File: src/rtl/ras_stack_ctrl_if.sv
// ras_stack_ctrl_if
// Bundles the strobes and results exchanged between the hazard/control unit
// and the return-address-stack controller.
//   master : hazard/control unit side. Drives the push/pop/rollback/ra-track
//            strobes and push_addr, and reads the RAS results.
//   slave  : RAS controller side.
// Signals:
//   RAS_push, RAS_pop       push push_addr / pop the top entry
//   push_addr [XLEN]        return address to push (PC+4 of jal/jalr)
//   RAS_rollback_pop_id     flush undo of a push issued by the ID instruction
//   RAS_rollback_push_id    flush undo of a pop issued by the ID instruction
//   RAS_rollback_push_ex    flush undo of a pop issued by the EX instruction
//   WR_ra_track_en/_data    ra-track register write
//   RAS_top [XLEN]          predicted return address
//   RAS_empty, RAS_full     occupancy flags
//   RAS_ra_track [5]        register index currently holding a copy of ra
interface ras_stack_ctrl_if #(
  parameter int XLEN = 32
);
  logic            RAS_push;
  logic            RAS_pop;
  logic [XLEN-1:0] push_addr;
  logic            RAS_rollback_pop_id;
  logic            RAS_rollback_push_id;
  logic            RAS_rollback_push_ex;
  logic            WR_ra_track_en;
  logic [4:0]      WR_ra_track_data;
  logic [XLEN-1:0] RAS_top;
  logic            RAS_empty;
  logic            RAS_full;
  logic [4:0]      RAS_ra_track;

  modport master (
    output RAS_push, RAS_pop, push_addr,
           RAS_rollback_pop_id, RAS_rollback_push_id, RAS_rollback_push_ex,
           WR_ra_track_en, WR_ra_track_data,
    input  RAS_top, RAS_empty, RAS_full, RAS_ra_track
  );

  modport slave (
    input  RAS_push, RAS_pop, push_addr,
           RAS_rollback_pop_id, RAS_rollback_push_id, RAS_rollback_push_ex,
           WR_ra_track_en, WR_ra_track_data,
    output RAS_top, RAS_empty, RAS_full, RAS_ra_track
  );
endinterface

File: src/rtl/ras_stack_ctrl.sv
// ras_stack_ctrl
// Return-address-stack controller for jal/jalr prediction. Owns a circular
// stack of DEPTH return addresses, the next-free-slot pointer, the occupancy
// count and the ra-track register.
// Ports:
//   clk    system clock, all state changes on the rising edge
//   rst_n  asynchronous active-low reset (ptr, cnt, ra_track only)
//   bus    ras_stack_ctrl_if.slave: push/pop/rollback/ra-track strobes in,
//          RAS_top / RAS_empty / RAS_full / RAS_ra_track out
module ras_stack_ctrl #(
  parameter int DEPTH = 8,
  parameter int AW    = 3,
  parameter int XLEN  = 32
) (
  input  logic            clk,
  input  logic            rst_n,
  ras_stack_ctrl_if.slave bus
);

  localparam logic [AW:0] CNT_FULL = (AW+1)'(DEPTH);

  logic [XLEN-1:0] stack_q [DEPTH];
  logic [AW-1:0]   ptr_q, ptr_d;
  logic [AW:0]     cnt_q, cnt_d;
  logic [4:0]      ra_track_q, ra_track_d;

  logic            stack_we;
  logic [AW-1:0]   stack_widx;
  logic [XLEN-1:0] stack_wdata;
  logic            rb_any;
  logic            eff_push;
  logic [AW-1:0]   ptr_m1;
  logic [AW+1:0]   cnt_up;

  // Top of stack sits one below the next-free pointer, modulo DEPTH.
  assign ptr_m1 = ptr_q - AW'(1);

  always_comb begin
    ptr_d       = ptr_q;
    cnt_d       = cnt_q;
    ra_track_d  = ra_track_q;
    stack_we    = 1'b0;
    stack_widx  = ptr_q;
    stack_wdata = bus.push_addr;
    cnt_up      = '0;
    rb_any      = bus.RAS_rollback_pop_id | bus.RAS_rollback_push_id |
                  bus.RAS_rollback_push_ex;
    eff_push    = bus.RAS_push & ~rb_any;

    if (rb_any) begin
      // Rollback applies the net delta; the pointer wraps freely while the
      // count is clamped so repeated undo cannot corrupt occupancy.
      ptr_d  = ptr_q + AW'(bus.RAS_rollback_push_id) +
               AW'(bus.RAS_rollback_push_ex) - AW'(bus.RAS_rollback_pop_id);
      cnt_up = {1'b0, cnt_q} + (AW+2)'(bus.RAS_rollback_push_id) +
               (AW+2)'(bus.RAS_rollback_push_ex);
      if (bus.RAS_rollback_pop_id && cnt_up != '0) begin
        cnt_up = cnt_up - (AW+2)'(1);
      end
      cnt_d = (cnt_up > (AW+2)'(DEPTH)) ? CNT_FULL : cnt_up[AW:0];
    end else if (bus.RAS_push && bus.RAS_pop && cnt_q != '0) begin
      // Pop-then-push of the same frame collapses to replacing the top entry.
      stack_we   = 1'b1;
      stack_widx = ptr_m1;
    end else if (bus.RAS_push) begin
      // When full the write lands on the oldest entry, which is dropped.
      stack_we = 1'b1;
      ptr_d    = ptr_q + AW'(1);
      cnt_d    = (cnt_q == CNT_FULL) ? cnt_q : cnt_q + (AW+1)'(1);
    end else if (bus.RAS_pop && cnt_q != '0) begin
      ptr_d = ptr_m1;
      cnt_d = cnt_q - (AW+1)'(1);
    end

    // A new ra value invalidates any tracked copy, unless software-visible
    // tracking is being written in the same cycle.
    if (bus.WR_ra_track_en) begin
      ra_track_d = bus.WR_ra_track_data;
    end else if (eff_push || bus.RAS_rollback_pop_id) begin
      ra_track_d = 5'd1;
    end
  end

  always_ff @(posedge clk or negedge rst_n) begin
    if (!rst_n) begin
      ptr_q      <= '0;
      cnt_q      <= '0;
      ra_track_q <= 5'd1;
    end else begin
      ptr_q      <= ptr_d;
      cnt_q      <= cnt_d;
      ra_track_q <= ra_track_d;
    end
  end

  // Storage is not reset; a push coinciding with reset is dropped.
  always_ff @(posedge clk) begin
    if (stack_we && rst_n) begin
      stack_q[stack_widx] <= stack_wdata;
    end
  end

  assign bus.RAS_top      = (cnt_q != '0) ? stack_q[ptr_m1] : '0;
  assign bus.RAS_empty    = (cnt_q == '0);
  assign bus.RAS_full     = (cnt_q == CNT_FULL);
  assign bus.RAS_ra_track = ra_track_q;

endmodule

File: src/flat_wrapper.sv
// flat-port wrapper written by rule: the top's interface ports become plain ports
module ras_stack_ctrl_flat 
#(
  parameter int DEPTH = 8,
  parameter int AW    = 3,
  parameter int XLEN  = 32
)
  (clk, rst_n, bus_RAS_push, bus_RAS_pop, bus_push_addr, bus_RAS_rollback_pop_id, bus_RAS_rollback_push_id, bus_RAS_rollback_push_ex, bus_WR_ra_track_en, bus_WR_ra_track_data, bus_RAS_top, bus_RAS_empty, bus_RAS_full, bus_RAS_ra_track);
  ras_stack_ctrl_if #(.XLEN(XLEN)) bus_i ();
  input  logic clk;
  input  logic rst_n;
  input wire logic [$bits(bus_i.RAS_push)-1:0] bus_RAS_push;
  input wire logic [$bits(bus_i.RAS_pop)-1:0] bus_RAS_pop;
  input wire logic [$bits(bus_i.push_addr)-1:0] bus_push_addr;
  input wire logic [$bits(bus_i.RAS_rollback_pop_id)-1:0] bus_RAS_rollback_pop_id;
  input wire logic [$bits(bus_i.RAS_rollback_push_id)-1:0] bus_RAS_rollback_push_id;
  input wire logic [$bits(bus_i.RAS_rollback_push_ex)-1:0] bus_RAS_rollback_push_ex;
  input wire logic [$bits(bus_i.WR_ra_track_en)-1:0] bus_WR_ra_track_en;
  input wire logic [$bits(bus_i.WR_ra_track_data)-1:0] bus_WR_ra_track_data;
  output wire logic [$bits(bus_i.RAS_top)-1:0] bus_RAS_top;
  output wire logic [$bits(bus_i.RAS_empty)-1:0] bus_RAS_empty;
  output wire logic [$bits(bus_i.RAS_full)-1:0] bus_RAS_full;
  output wire logic [$bits(bus_i.RAS_ra_track)-1:0] bus_RAS_ra_track;
  assign bus_i.RAS_push = bus_RAS_push;
  assign bus_i.RAS_pop = bus_RAS_pop;
  assign bus_i.push_addr = bus_push_addr;
  assign bus_i.RAS_rollback_pop_id = bus_RAS_rollback_pop_id;
  assign bus_i.RAS_rollback_push_id = bus_RAS_rollback_push_id;
  assign bus_i.RAS_rollback_push_ex = bus_RAS_rollback_push_ex;
  assign bus_i.WR_ra_track_en = bus_WR_ra_track_en;
  assign bus_i.WR_ra_track_data = bus_WR_ra_track_data;
  assign bus_RAS_top = bus_i.RAS_top;
  assign bus_RAS_empty = bus_i.RAS_empty;
  assign bus_RAS_full = bus_i.RAS_full;
  assign bus_RAS_ra_track = bus_i.RAS_ra_track;
  ras_stack_ctrl #(.DEPTH(DEPTH), .AW(AW), .XLEN(XLEN)) u_core (.clk(clk), .rst_n(rst_n), .bus(bus_i));
endmodule
File: config.mk
export PLATFORM = asap7
export DESIGN_NAME = ras_stack_ctrl_flat
export DESIGN_NICKNAME = d
export VERILOG_FILES = /design/src/rtl/ras_stack_ctrl_if.sv /design/src/rtl/ras_stack_ctrl.sv /design/src/flat_wrapper.sv
export SDC_FILE = /design/constraint.sdc
export NUM_CORES = 1
export LEC_CHECK = 0
export BUFFER_PORTS_ARGS = -buffer_cell BUFx2_ASAP7_75t_R
export CORE_MARGIN = 2.5
export CORE_UTILIZATION = 43
export CORNER = TC
export DETAILED_ROUTE_END_ITERATION = 10
export MAX_ROUTING_LAYER = M5
export SYNTH_ARGS = -nofsm -noshare
export SYNTH_HDL_FRONTEND = slang
export SYNTH_SLANG_ARGS = --single-unit
File: constraint.sdc
# times in ps, capacitances in fF
create_clock -name clk -period 460 [get_ports clk]
set_input_delay 92 -clock clk [delete_from_list [all_inputs] [get_ports clk]]
set_output_delay 92 -clock clk [all_outputs]
set_load 2 [all_outputs]
# == Word-level counts from Yosys, hierarchy flattened ==
# Memory sizes are Yosys's and may differ from the RTL's.
# Index checks and enable logic that the tools add are counted.
# W data, S select, Z words.
# totals
inputBits,45
ff_bits,12
ramBits,256
n_memories,1
# mem_list
name,words,width,rd,rd_clocked_by_memory_dff,wr,line_no,text
u_core.stack_q,8,32,1,0,1,ras_stack_ctrl.sv:22,logic [XLEN-1:0] stack_q [DEPTH];
# op_classes
magnitude_cmp,1
n_addsub,10
reduce_logical,13
eq_ne,3
bitwise_logic,4
muxes,22
# op_table
cell,n
$mux W32,1
$mux W4,6
$mux W5,4
$mux W3,6
$add A3 B1 Y3,2
$add A4 B1 Y5,1
$add A5 B1 Y5,1
$gt A5 B4 Y1 const B,1
$logic_and A1 B1 Y1,5
$mux W1,5
$reduce_bool A5 Y1,1
$sub A5 B1 Y5 const B,1
$add A4 B1 Y4 const B,1
$eq A4 B4 Y1 const B,1
$logic_not A4 Y1,1
$reduce_bool A4 Y1,1
$sub A4 B1 Y4 const B,1
$add A3 B1 Y3 const B,1
$ne A3 B2 Y1 const B,1
$reduce_and A3 Y1,1
$reduce_bool A3 Y1,1
$sub A3 B1 Y3,1
$sub A3 B1 Y3 const B,1
$ne A2 B1 Y1 const B,1
6 further kinds,7

# == Longest topological paths before layout ==
# Gate-level depths: netlist of the first run.
# logic_depth
word_depth,9
depth_mapped,11
ltp_nobuf,7

# == Least setup slack after synthesis of the first run ==
# Ideal clock, no wire load.
# synth_timing
path_type,register to output
from,register u_core.ptr_q[0]
to,output bus_RAS_top[12]
path_stages_with_launch,9
setup_slack_ps,64.5
required_time_ps,368.0
t_arrival_ps,303.5
path_cell_list,DFFASRHQNx1 BUFx2 BUFx2 BUFx2 BUFx2 NAND2x1 OA211x2 AO21x1 OA211x2
# synth_between
elab_chain_cells,3
# synth_rtl
item,line_no,text
"start, declared",ras_stack_ctrl.sv:23,"logic [AW-1:0] ptr_q, ptr_d;"
"start signal, assigned",ras_stack_ctrl.sv:90,ptr_q <= ptr_d;
$sub A3 B1 Y3,ras_stack_ctrl.sv:36,assign ptr_m1 = ptr_q - AW'(1);
$mem_v2 Z8 W32,-,
$mux W32,ras_stack_ctrl.sv:103,assign bus.RAS_top = (cnt_q != '0) ? stack_q[ptr_m1] : '0;
"end, declared",flat_wrapper.sv:20,output wire logic [$bits(bus_i.RAS_top)-1:0] bus_RAS_top;
# No other way between the ends.

# == Worst setup path after layout of the first run ==
# layout_timing
from,register u_core.ptr_q[0]
to,output bus_RAS_top[22]
# The elaborated chain is that of the path after synthesis.

==> reports/qor.yml, run 1 <==
status:
  status: "finished with violations"
  violations: "negative setup slack"
synthesis:
  synth_seq_area_share_pct: 40.6
  async_flop_share_pct: 4.48
  yosysUniqueCellTypes: 42
  synthTopCellsByCount: "256 x DFFHQNx1, 229 x INVx1, 187 x AO21x1"
  yosysMostFrequentCell: "DFFHQNx1"
  avgSynthCellArea_um2: 0.122
  synthFlopType: "DFFHQNx1"
  synth_cells: 1602
  yosys_warnings: 1
  syn-cell-area_um2: 195
  synth_area_leader_cell: "DFFHQNx1"
  synth-seq-cells: 268
  ys_top_cells_by_area: "DFFHQNx1 38%, AO21x1 8.4%, OA211x2 7.0%"
  yosysTopAreaCellShare_pct: 38.3
floorplanning:
  core_area_um2: 447
  rows: 78
  die_area_um2: 692
  die_h_um: 26.3
  initial_core_util_pct: 43.6
  ios: 84
  fp.dieW_um: 26.3
clock_tree:
  numCtsBuffers: 31
  cts_max_path_buffers: 3
  cts_root_buf: "BUFx4"
  clkTransAtPathRegs_ps: 17
  cts_tree: "done"
  clkLatencyLatePin_ps: 105
  cts_sinks: 268
  htree_levels: 1
min_path:
  hold_start: "bus_push_addr[14]"
  holdPathEnd: "u_core.stack_q[4][14]$_DFFE_PP_"
  hold_depth: 2
  worstHoldPathType: "primary input to register"
global_route:
  gr-total-overflow: 0
  grt_max_degree: 84
  grt_pass1_wl_um: 7690
  grt_pass1_vias: 13042
  grtUsageTotal_pct: 11.3
worst_setup_path:
  critPathMostFrequentCell: "OA211x2"
  cpPeakStageDelay_ps: 65
  reg2regPathDepth: 8
  worstSetupPathType: "register to output port"
  crit_path_max_fanout: 68
  r2r-end: "u_core.stack_q[0][21]$_DFFE_PP_"
  reg2reg_from: "u_core.cnt_q[0]$_DFFE_PN0P_"
  cp_slowest_cell: "OA211x2"
  cp_num_buf_inv: 3
  required_ps: 368
  cp.arrival_ps: 418
  crit_family: "compound AO/OA/AOI/OAI gates"
  path_cells: "BUFx6f, BUFx12f, OA211x2, OR3x1, OA211x2, BUFx2"
  crit_path_end_kind: "output port"
  rrSetupSlack_ps: 76
  critPathLaunchType: "register"
drt:
  vias_per_cell: 8.04
  routedWlPerCell_um: 2.89
  drc_errors: 0
  wl_m2_um: 2130
  drt_iter0_drc: 411
  drt-total-wl_um: 5370
  vias: 14947
  drtPass1Iterations: 4
  wl_m4_um: 535
  dr_wl_m3_um: 2550
  drtAntennaViolNets: 0
placed_design:
  io_buffer_count: 83
  dp_cells: 1759
  gp_congestion: 0.578
  dp_slack_ps: 46.8
  dpl.hpwl_um: 2810
sta:
  finalSetupTns_ps: -851
  slew_headroom_pct: 50.2
  drv_slew: 0
  fin_skew_ps: 6.93
  timing.final.ws_setup_ps: -50.1
  period_share_pct: 111
  setup_viol: 32
  fmax_ghz: 1.96
  worstMarginPinSlew_ps: 159
  rsz0062_at_grt: "true"
  hold_viol_final: 0
  fin_crit_ps: 510
finish:
  fill_cells: 2357
  n_antenna_cell: 0
  seq_area_um2: 79.2
  num-nets-final: 1727
  syn2layout_area_growth_pct: 10.7
  final_layout_size_suffix_gt1_share_pct: 31.7
  final_cells: 1859
  multiInputGateArea_um2: 95.0
power:
  powerDensity_nw_per_um2: 18300
  ir_drop_mv: 6.67
  p_leak_nw: 199
  power_mw: 3.94
flow_run:
  maxCapViolations: 0
==> how the worst max path moves through the flow <==
stage / slack, ps / cells past startpoint / startpoint / to
CTS: -38 / 8 / u_core.ptr_q[0]$_DFFE_PN0P_ / bus_RAS_top[3]
detailed placement: 47 / 5 / u_core.ptr_q[1]$_DFFE_PN0P_ / bus_RAS_top[19]
finish: -50 / 6 / u_core.ptr_q[0]$_DFFE_PN0P_ / bus_RAS_top[22]
global placement: 50 / 6 / u_core.ptr_q[1]$_DFFE_PN0P_ / bus_RAS_top[12]
global route: -41 / 8 / u_core.ptr_q[0]$_DFFE_PN0P_ / bus_RAS_top[30]
floorplan: 64 / 8 / u_core.ptr_q[0]$_DFFE_PN0P_ / bus_RAS_top[12]
==> layout by cell type (no fill, tap or decap), types with 33 or more instances in the layout <==
master	count
OR3x1	68
NAND2x1	146
OA21x2	115
OR4x1	38
AND4x1	34
OA211x2	117
BUFx2	85
BUFx6f	38
AO21x1	186
DFFHQNx1	256
AND3x1	119
AO21x2	33
BUFx3	46
INVx1	227
==> logic make-up (layout without fill, tap and decap cells) <==
group,Yosys count,in the layout,synth area share [%]
AOI/OAI and AO/OA,487,487,25.8
xor gates and xnor gates,7,8,0.576
adders and majority gates,4,4,0.419
buffers and inverters,372,460,10.9
DFF,268,268,40.6
other,1,12,0.0224
and+or+nand+nor,463,464,21.6
==> cell type report <==
cell class	count	share of cell area (%)
multi-input cells	963	44.0
flip-flops and latches	268	36.7
repair buffers	170	8.63
inverters	232	4.78
clock buffers	56	3.50
well taps	156	2.11
tie cells	12	0.243
clock inverters	2	0.0675
==> where the power goes <==
group | internal [mW] | switching [mW] | leakage, nW
sequential | 1.13 | 0.123 | 58.9
combinational | 1.11 | 1.04 | 130
clock | 0.294 | 0.250 | 9.75
==> worst register-to-register path, stage delays in order, from the launching register on <==
cell	delay (ps)
DFFASRHQNx1	66
INVx2	20
OR3x2	42
INVx4	22
NOR3x1	25
OA211x2	66
NAND2x1	39
BUFx3	47
OA21x2	40
==> flip-flops by register name, summed over array words and instances (netlist names) <==
signal and count:
u_core.cnt_q 4, u_core.ptr_q 3, u_core.stack_q 256, u_core.bus.RAS_ra_track 5
==> timing repair <==
item	4_1_cts	5_1_grt
setup buffers	15	8
gates resized for setup	47	27
endpoints found under the setup margin	32	32
endpoints found under the hold margin	8	3
pin swaps	13	28
hold buffers	4	3
gates cloned	7	5
==> per-stage QoR <==
stage / area, µm² / util [%] / hold WS, ps
2_1_floorplan: 196 / - / 57.4
3_3_place_gp: 201 / 44.9 / 59.8
3_5_place_dp: 201 / 44.9 / 60.7
4_1_cts: 213 / 47.7 / 0.0467
5_1_grt: 216 / 48.3 / 11.5
6_report: 216 / 48.3 / 19.8
==> layer usage <==
layer / vias to the layer above / share of wire (%) / track usage [%]
M7: - / 0 / -
M1: 5587 / - / -
M4: 129 / 10 / 2.09
M2: 8305 / 40 / 20.6
M5: 0 / 2.8 / 1.76
M6: 0 / 0 / -
M3: 926 / 48 / 17.4
(Power assumes the default switching activity.)
==> inputs of run 2 (changes only) <==
Settings changed: SKIP_LAST_GASP set to 1.
==> run 2 against run 1 <==
Compared with the run above: the flow still finishes with violations (negative setup slack); non-clock buffer count did not move; global-route usage barely moved; sequential power barely moved; fmax rose by 0.44%; total power fell by 0.51%; via count rose by 0.54%; critical path depth rose by 2; setup slack improved by 2.2 ps; critical path type unchanged; largest power group unchanged.
==> reports/qor.yml, run 2 (synthesis results as in run 1) <==
clock_tree:
  numCtsBuffers: 31
  cts_max_path_buffers: 3
  cts_tree: "done"
  clkTransAtPathRegs_ps: 17
  cts_root_buf: "BUFx4"
  clkLatencyLatePin_ps: 105
  cts_sinks: 268
  htree_levels: 1
worst_setup_path:
  cp_slowest_cell: "DFFASRHQNx1"
  crit_path_end_kind: "output port"
  cpPeakStageDelay_ps: 60
  cp.arrival_ps: 416
  crit_path_max_fanout: 68
  worstSetupPathType: "register to output port"
  critPathLaunchType: "register"
  path_cells: "BUFx6f, BUFx12f, AND2x4, AO21x1, OA222x2, NAND2x1, OA211x2, BUFx2"
  required_ps: 368
power:
  powerDensity_nw_per_um2: 18200
  ir_drop_mv: 6.65
  power_mw: 3.92
  p_leak_nw: 198
global_route:
  grtUsageTotal_pct: 11.3
  grt_pass1_wl_um: 7690
  grt_pass1_vias: 13030
  gr-total-overflow: 0
  grt_max_degree: 84
drt:
  vias: 15028
  dr_wl_m3_um: 2560
  vias_per_cell: 8.08
  drt-total-wl_um: 5380
  routed.top_layer: "M5"
  wl_m4_um: 526
  drtAntennaViolNets: 0
  drtPass1Iterations: 4
  drt_iter0_drc: 411
  routedWlPerCell_um: 2.89
  drc_errors: 0
  wl_m2_um: 2150
sta:
  rsz0062_at_grt: "true"
  worstMarginPinSlew_ps: 155
  setup_viol: 32
  period_share_pct: 110
  fmax_ghz: 1.97
  timing.final.ws_setup_ps: -47.9
  drv_slew: 0
  fin_crit_ps: 508
  hold_viol_final: 0
  fin_skew_ps: 6.61
  slew_headroom_pct: 51.6
  hold_slack_ps: 19.9
floorplanning:
  die_area_um2: 692
  die_h_um: 26.3
  fp.dieW_um: 26.3
  rows: 78
  initial_core_util_pct: 43.6
  ios: 84
  core_area_um2: 447
placed_design:
  dp_slack_ps: 46.8
  io_buffer_count: 83
  gp_congestion: 0.578
  dpl.hpwl_um: 2810
min_path:
  worstHoldPathType: "primary input to register"
finish:
  final_common_cell: "DFFHQNx1"
  syn2layout_area_growth_pct: 10.6
  largest_register_ff_count: 256
  fill_cells: 2358
  mostFrequentLayoutCells: "256 x DFFHQNx1, 227 x INVx1, 186 x AO21x1"
  top_register: "u_core.stack_q"
  num-nets-final: 1727
  n_antenna_cell: 0
  final_layout_size_suffix_gt1_share_pct: 31.7
status:
  violations: "negative setup slack"
  status: "finished with violations"
flow_run:
  maxCapViolations: 0
-- run 2: worst max-delay path, delay by kind of cell, from the launching register on --
family,cells,cell delay [ps]
flops,1,60
buf+inv,3,73
simple gates,2,57
compound gates,3,81
-- run 2: final cells by class --
| class | instances | area [µm²] | share of cell area [%] |
|---|---|---|---|
| multi-input cells | 963 | 95.0 | 44.1 |
| flip-flops and latches | 268 | 79.2 | 36.7 |
| repair buffers | 170 | 18.4 | 8.51 |
| inverters | 232 | 10.3 | 4.79 |
| clock buffers | 56 | 7.55 | 3.50 |
| well taps | 156 | 4.55 | 2.11 |
| tie cells | 12 | 0.525 | 0.243 |
| clock inverters | 2 | 0.146 | 0.0676 |
-- run 2: repair_timing --
action | 4_1_cts | 5_1_grt
pin swaps | 13 | 24
gates cloned | 7 | 5
endpoints found under the hold margin | 8 | 3
endpoints found under the setup margin | 32 | 32
hold buffers | 4 | 3
setup buffers | 15 | 8
resized for setup | 46 | 21
-- run 2: metal layers --
| metal | global-route usage [%] | up-vias |
|---|---|---|
| M2 | 20.6 | 8340 |
| M5 | 1.76 | 0 |
| M4 | 2.09 | 128 |
| M1 | - | 5587 |
| M6 | - | 0 |
| M7 | - | - |
| M3 | 17.4 | 973 |
-- run 2: per-stage QoR --
stage / utilization (%) / area [µm²] / cells / setup TNS [ps]
CTS: 47.7 / 213 / 1843 / -993
finish: 48.3 / 216 / 1859 / -803
global route: 48.3 / 216 / 1859 / -1116
global placement: 44.9 / 201 / 1759 / 0
floorplan: - / 196 / 1613 / 0
detailed placement: 44.9 / 201 / 1759 / 0
-- run 2: power by group --
group / internal, mW / switching, mW / total, mW
Clock: 0.294 / 0.250 / 0.544
Combinational: 1.10 / 1.03 / 2.13
Sequential: 1.13 / 0.123 / 1.25
-- run 2: path summary, 6_finish.rpt --
| path | from | to | slack (ps) | depth (start not counted) |
|---|---|---|---|---|
| setup / recovery | u_core.ptr_q[0]$_DFFE_PN0P_ | bus_RAS_top[26] | -48 | 8 |
| hold / removal | bus_push_addr[20] | u_core.stack_q[4][20]$_DFFE_PP_ | 20 | 2 |
| setup reg to reg | u_core.cnt_q[0]$_DFFE_PN0P_ | u_core.stack_q[0][21]$_DFFE_PP_ | 73 | 8 |
| hold reg to reg | u_core.stack_q[7][30]$_DFFE_PP_ | u_core.stack_q[7][30]$_DFFE_PP_ | 65 | 2 |
| max in group asynchronous | rst_n | u_core.bus.RAS_ra_track[0]$_DFFE_PN1P_ | 401 | 3 |
| min in group asynchronous | rst_n | u_core.bus.RAS_ra_track[1]$_DFFE_PN0P_ | 21 | 3 |
==> inputs of run 3 (changes only) <==
Settings changed: RECOVER_POWER set to 100.
==> run 3 against run 2 <==
Compared with the run above: the run still ends with negative setup slack unresolved; sequential power barely moved; die area did not move; combinational power barely moved; global-route usage did not move; core utilization barely moved; clock skew rose by 0.21 ps; count of clock-buffer cells in the layout did not move; design area barely moved; critical endpoint is now bus_RAS_top[22].
==> reports/qor.yml, run 3 (synthesis results as in run 1) <==
finish:
  top_register: "u_core.stack_q"
  mostFrequentLayoutCells: "256 x DFFHQNx1, 229 x INVx1, 187 x AO21x1"
  num-nets-final: 1727
  final_common_cell: "DFFHQNx1"
  syn2layout_area_growth_pct: 10.5
  final_cells: 1859
  seq_area_um2: 79.2
  fill_cells: 2362
  n_antenna_cell: 0
  largest_register_ff_count: 256
  multiInputGateArea_um2: 95.0
  final_layout_size_suffix_gt1_share_pct: 31.5
sta:
  rsz0062_at_grt: "true"
  slew_headroom_pct: 31.9
  hold_slack_ps: 19.9
  period_share_pct: 108
  hold_viol_final: 0
  drv_slew: 0
  timing.final.ws_setup_ps: -35.0
  fin_skew_ps: 6.81
  fin_crit_ps: 495
  fmax_ghz: 2.02
  finalSetupTns_ps: -810
  setup_viol: 32
  worstMarginPinSlew_ps: 218
drt:
  vias: 15027
  drt_iter0_drc: 444
  drc_errors: 0
  vias_per_cell: 8.08
  drt-total-wl_um: 5370
  wl_m4_um: 561
  drtPass1Iterations: 4
  routedWlPerCell_um: 2.89
  dr_wl_m3_um: 2550
  wl_m2_um: 2110
  drtAntennaViolNets: 0
  routed.top_layer: "M5"
global_route:
  grt_pass1_vias: 13030
  grt_pass1_wl_um: 7690
  grt_max_degree: 84
  grtUsageTotal_pct: 11.3
  gr-total-overflow: 0
clock_tree:
  numCtsBuffers: 31
  cts_tree: "done"
  clkLatencyLatePin_ps: 106
  cts_sinks: 268
  htree_levels: 1
  cts_root_buf: "BUFx4"
  clkTransAtPathRegs_ps: 17
  cts_max_path_buffers: 3
power:
  p_leak_nw: 198
  powerDensity_nw_per_um2: 18200
  ir_drop_mv: 6.64
min_path:
  worstHoldPathType: "primary input to register"
floorplanning:
  die_h_um: 26.3
  die_area_um2: 692
  core_area_um2: 447
  fp.dieW_um: 26.3
  initial_core_util_pct: 43.6
  ios: 84
  rows: 78
placed_design:
  dpl.hpwl_um: 2810
  dp_cells: 1759
  io_buffer_count: 83
  dp_slack_ps: 46.8
  gp_congestion: 0.578
worst_setup_path:
  cpPeakStageDelay_ps: 60
  critPathMostFrequentCell: "OA211x2"
  crit_family: "compound AO/OA/AOI/OAI gates"
  crit_path_max_fanout: 68
  cp_num_buf_inv: 3
  worstSetupPathType: "register to output port"
  crit_path_end_kind: "output port"
  cp.arrival_ps: 403
  required_ps: 368
  path_cells: "BUFx6f, BUFx12f, OA211x2, OR3x1, OA211x2, BUFx2"
  cp_slowest_cell: "DFFASRHQNx1"
  critPathLaunchType: "register"
flow_run:
  maxCapViolations: 0
status:
  status: "finished with violations"
  violations: "negative setup slack"
==> run 3: final timing paths <==
check                                           startpoint                                endpoint  slack [ps]  cells past startpoint
max                            u_core.ptr_q[0]$_DFFE_PN0P_                         bus_RAS_top[22]         -35                      6
min                                      bus_push_addr[13]         u_core.stack_q[4][13]$_DFFE_PP_          20                      2
max reg2reg                    u_core.cnt_q[0]$_DFFE_PN0P_          u_core.stack_q[4][1]$_DFFE_PP_          13                      7
min reg2reg                u_core.stack_q[7][30]$_DFFE_PP_         u_core.stack_q[7][30]$_DFFE_PP_          65                      2
max in group asynchronous                            rst_n  u_core.bus.RAS_ra_track[0]$_DFFE_PN1P_         390                      3
min in group asynchronous                            rst_n  u_core.bus.RAS_ra_track[1]$_DFFE_PN0P_          27                      3
==> run 3: what timing repair did <==
action,in CTS,in global routing
pin swaps,13,24
resized for setup,46,21
hold buffers,4,3
setup buffers,15,8
gates cloned,7,5
endpoints found under the hold margin,8,3
setup endpoints to repair,32,32
==> run 3: power by group <==
group	switching, mW	total (mW)	leakage, nW	internal (mW)
registers	0.123	1.25	58.9	1.13
clock network	0.250	0.544	9.75	0.294
logic	1.03	2.13	129	1.09
total	1.40	3.92	198	2.51
==> run 3: per-layer routing <==
| layer | vias to the layer above | GRT usage [%] |
|---|---|---|
| M7 | - | - |
| M6 | 0 | - |
| M5 | 0 | 1.76 |
| M4 | 118 | 2.09 |
| M3 | 1018 | 17.4 |
| M2 | 8304 | 20.6 |
| M1 | 5587 | - |
==> run 3: metrics by stage <==
step / total power [mW] / utilization, % / cell area [µm²]
6_report: 3.92 / 48.2 / 216
5_1_grt: 4.05 / 48.2 / 216
4_1_cts: 3.86 / 47.7 / 213
3_5_place_dp: 3.11 / 44.9 / 201
3_3_place_gp: 3.10 / 44.9 / 201
2_1_floorplan: 2.75 / - / 196
==> run 3: cell type report <==
type / count / share of cell area, %
multi-input cells: 963 / 44.1
inverters: 232 / 4.76
clock buffers: 56 / 3.50
repair buffers: 170 / 8.49
flip-flops and latches: 268 / 36.7
tie cells: 12 / 0.244
well taps: 156 / 2.11
clock inverters: 2 / 0.0676
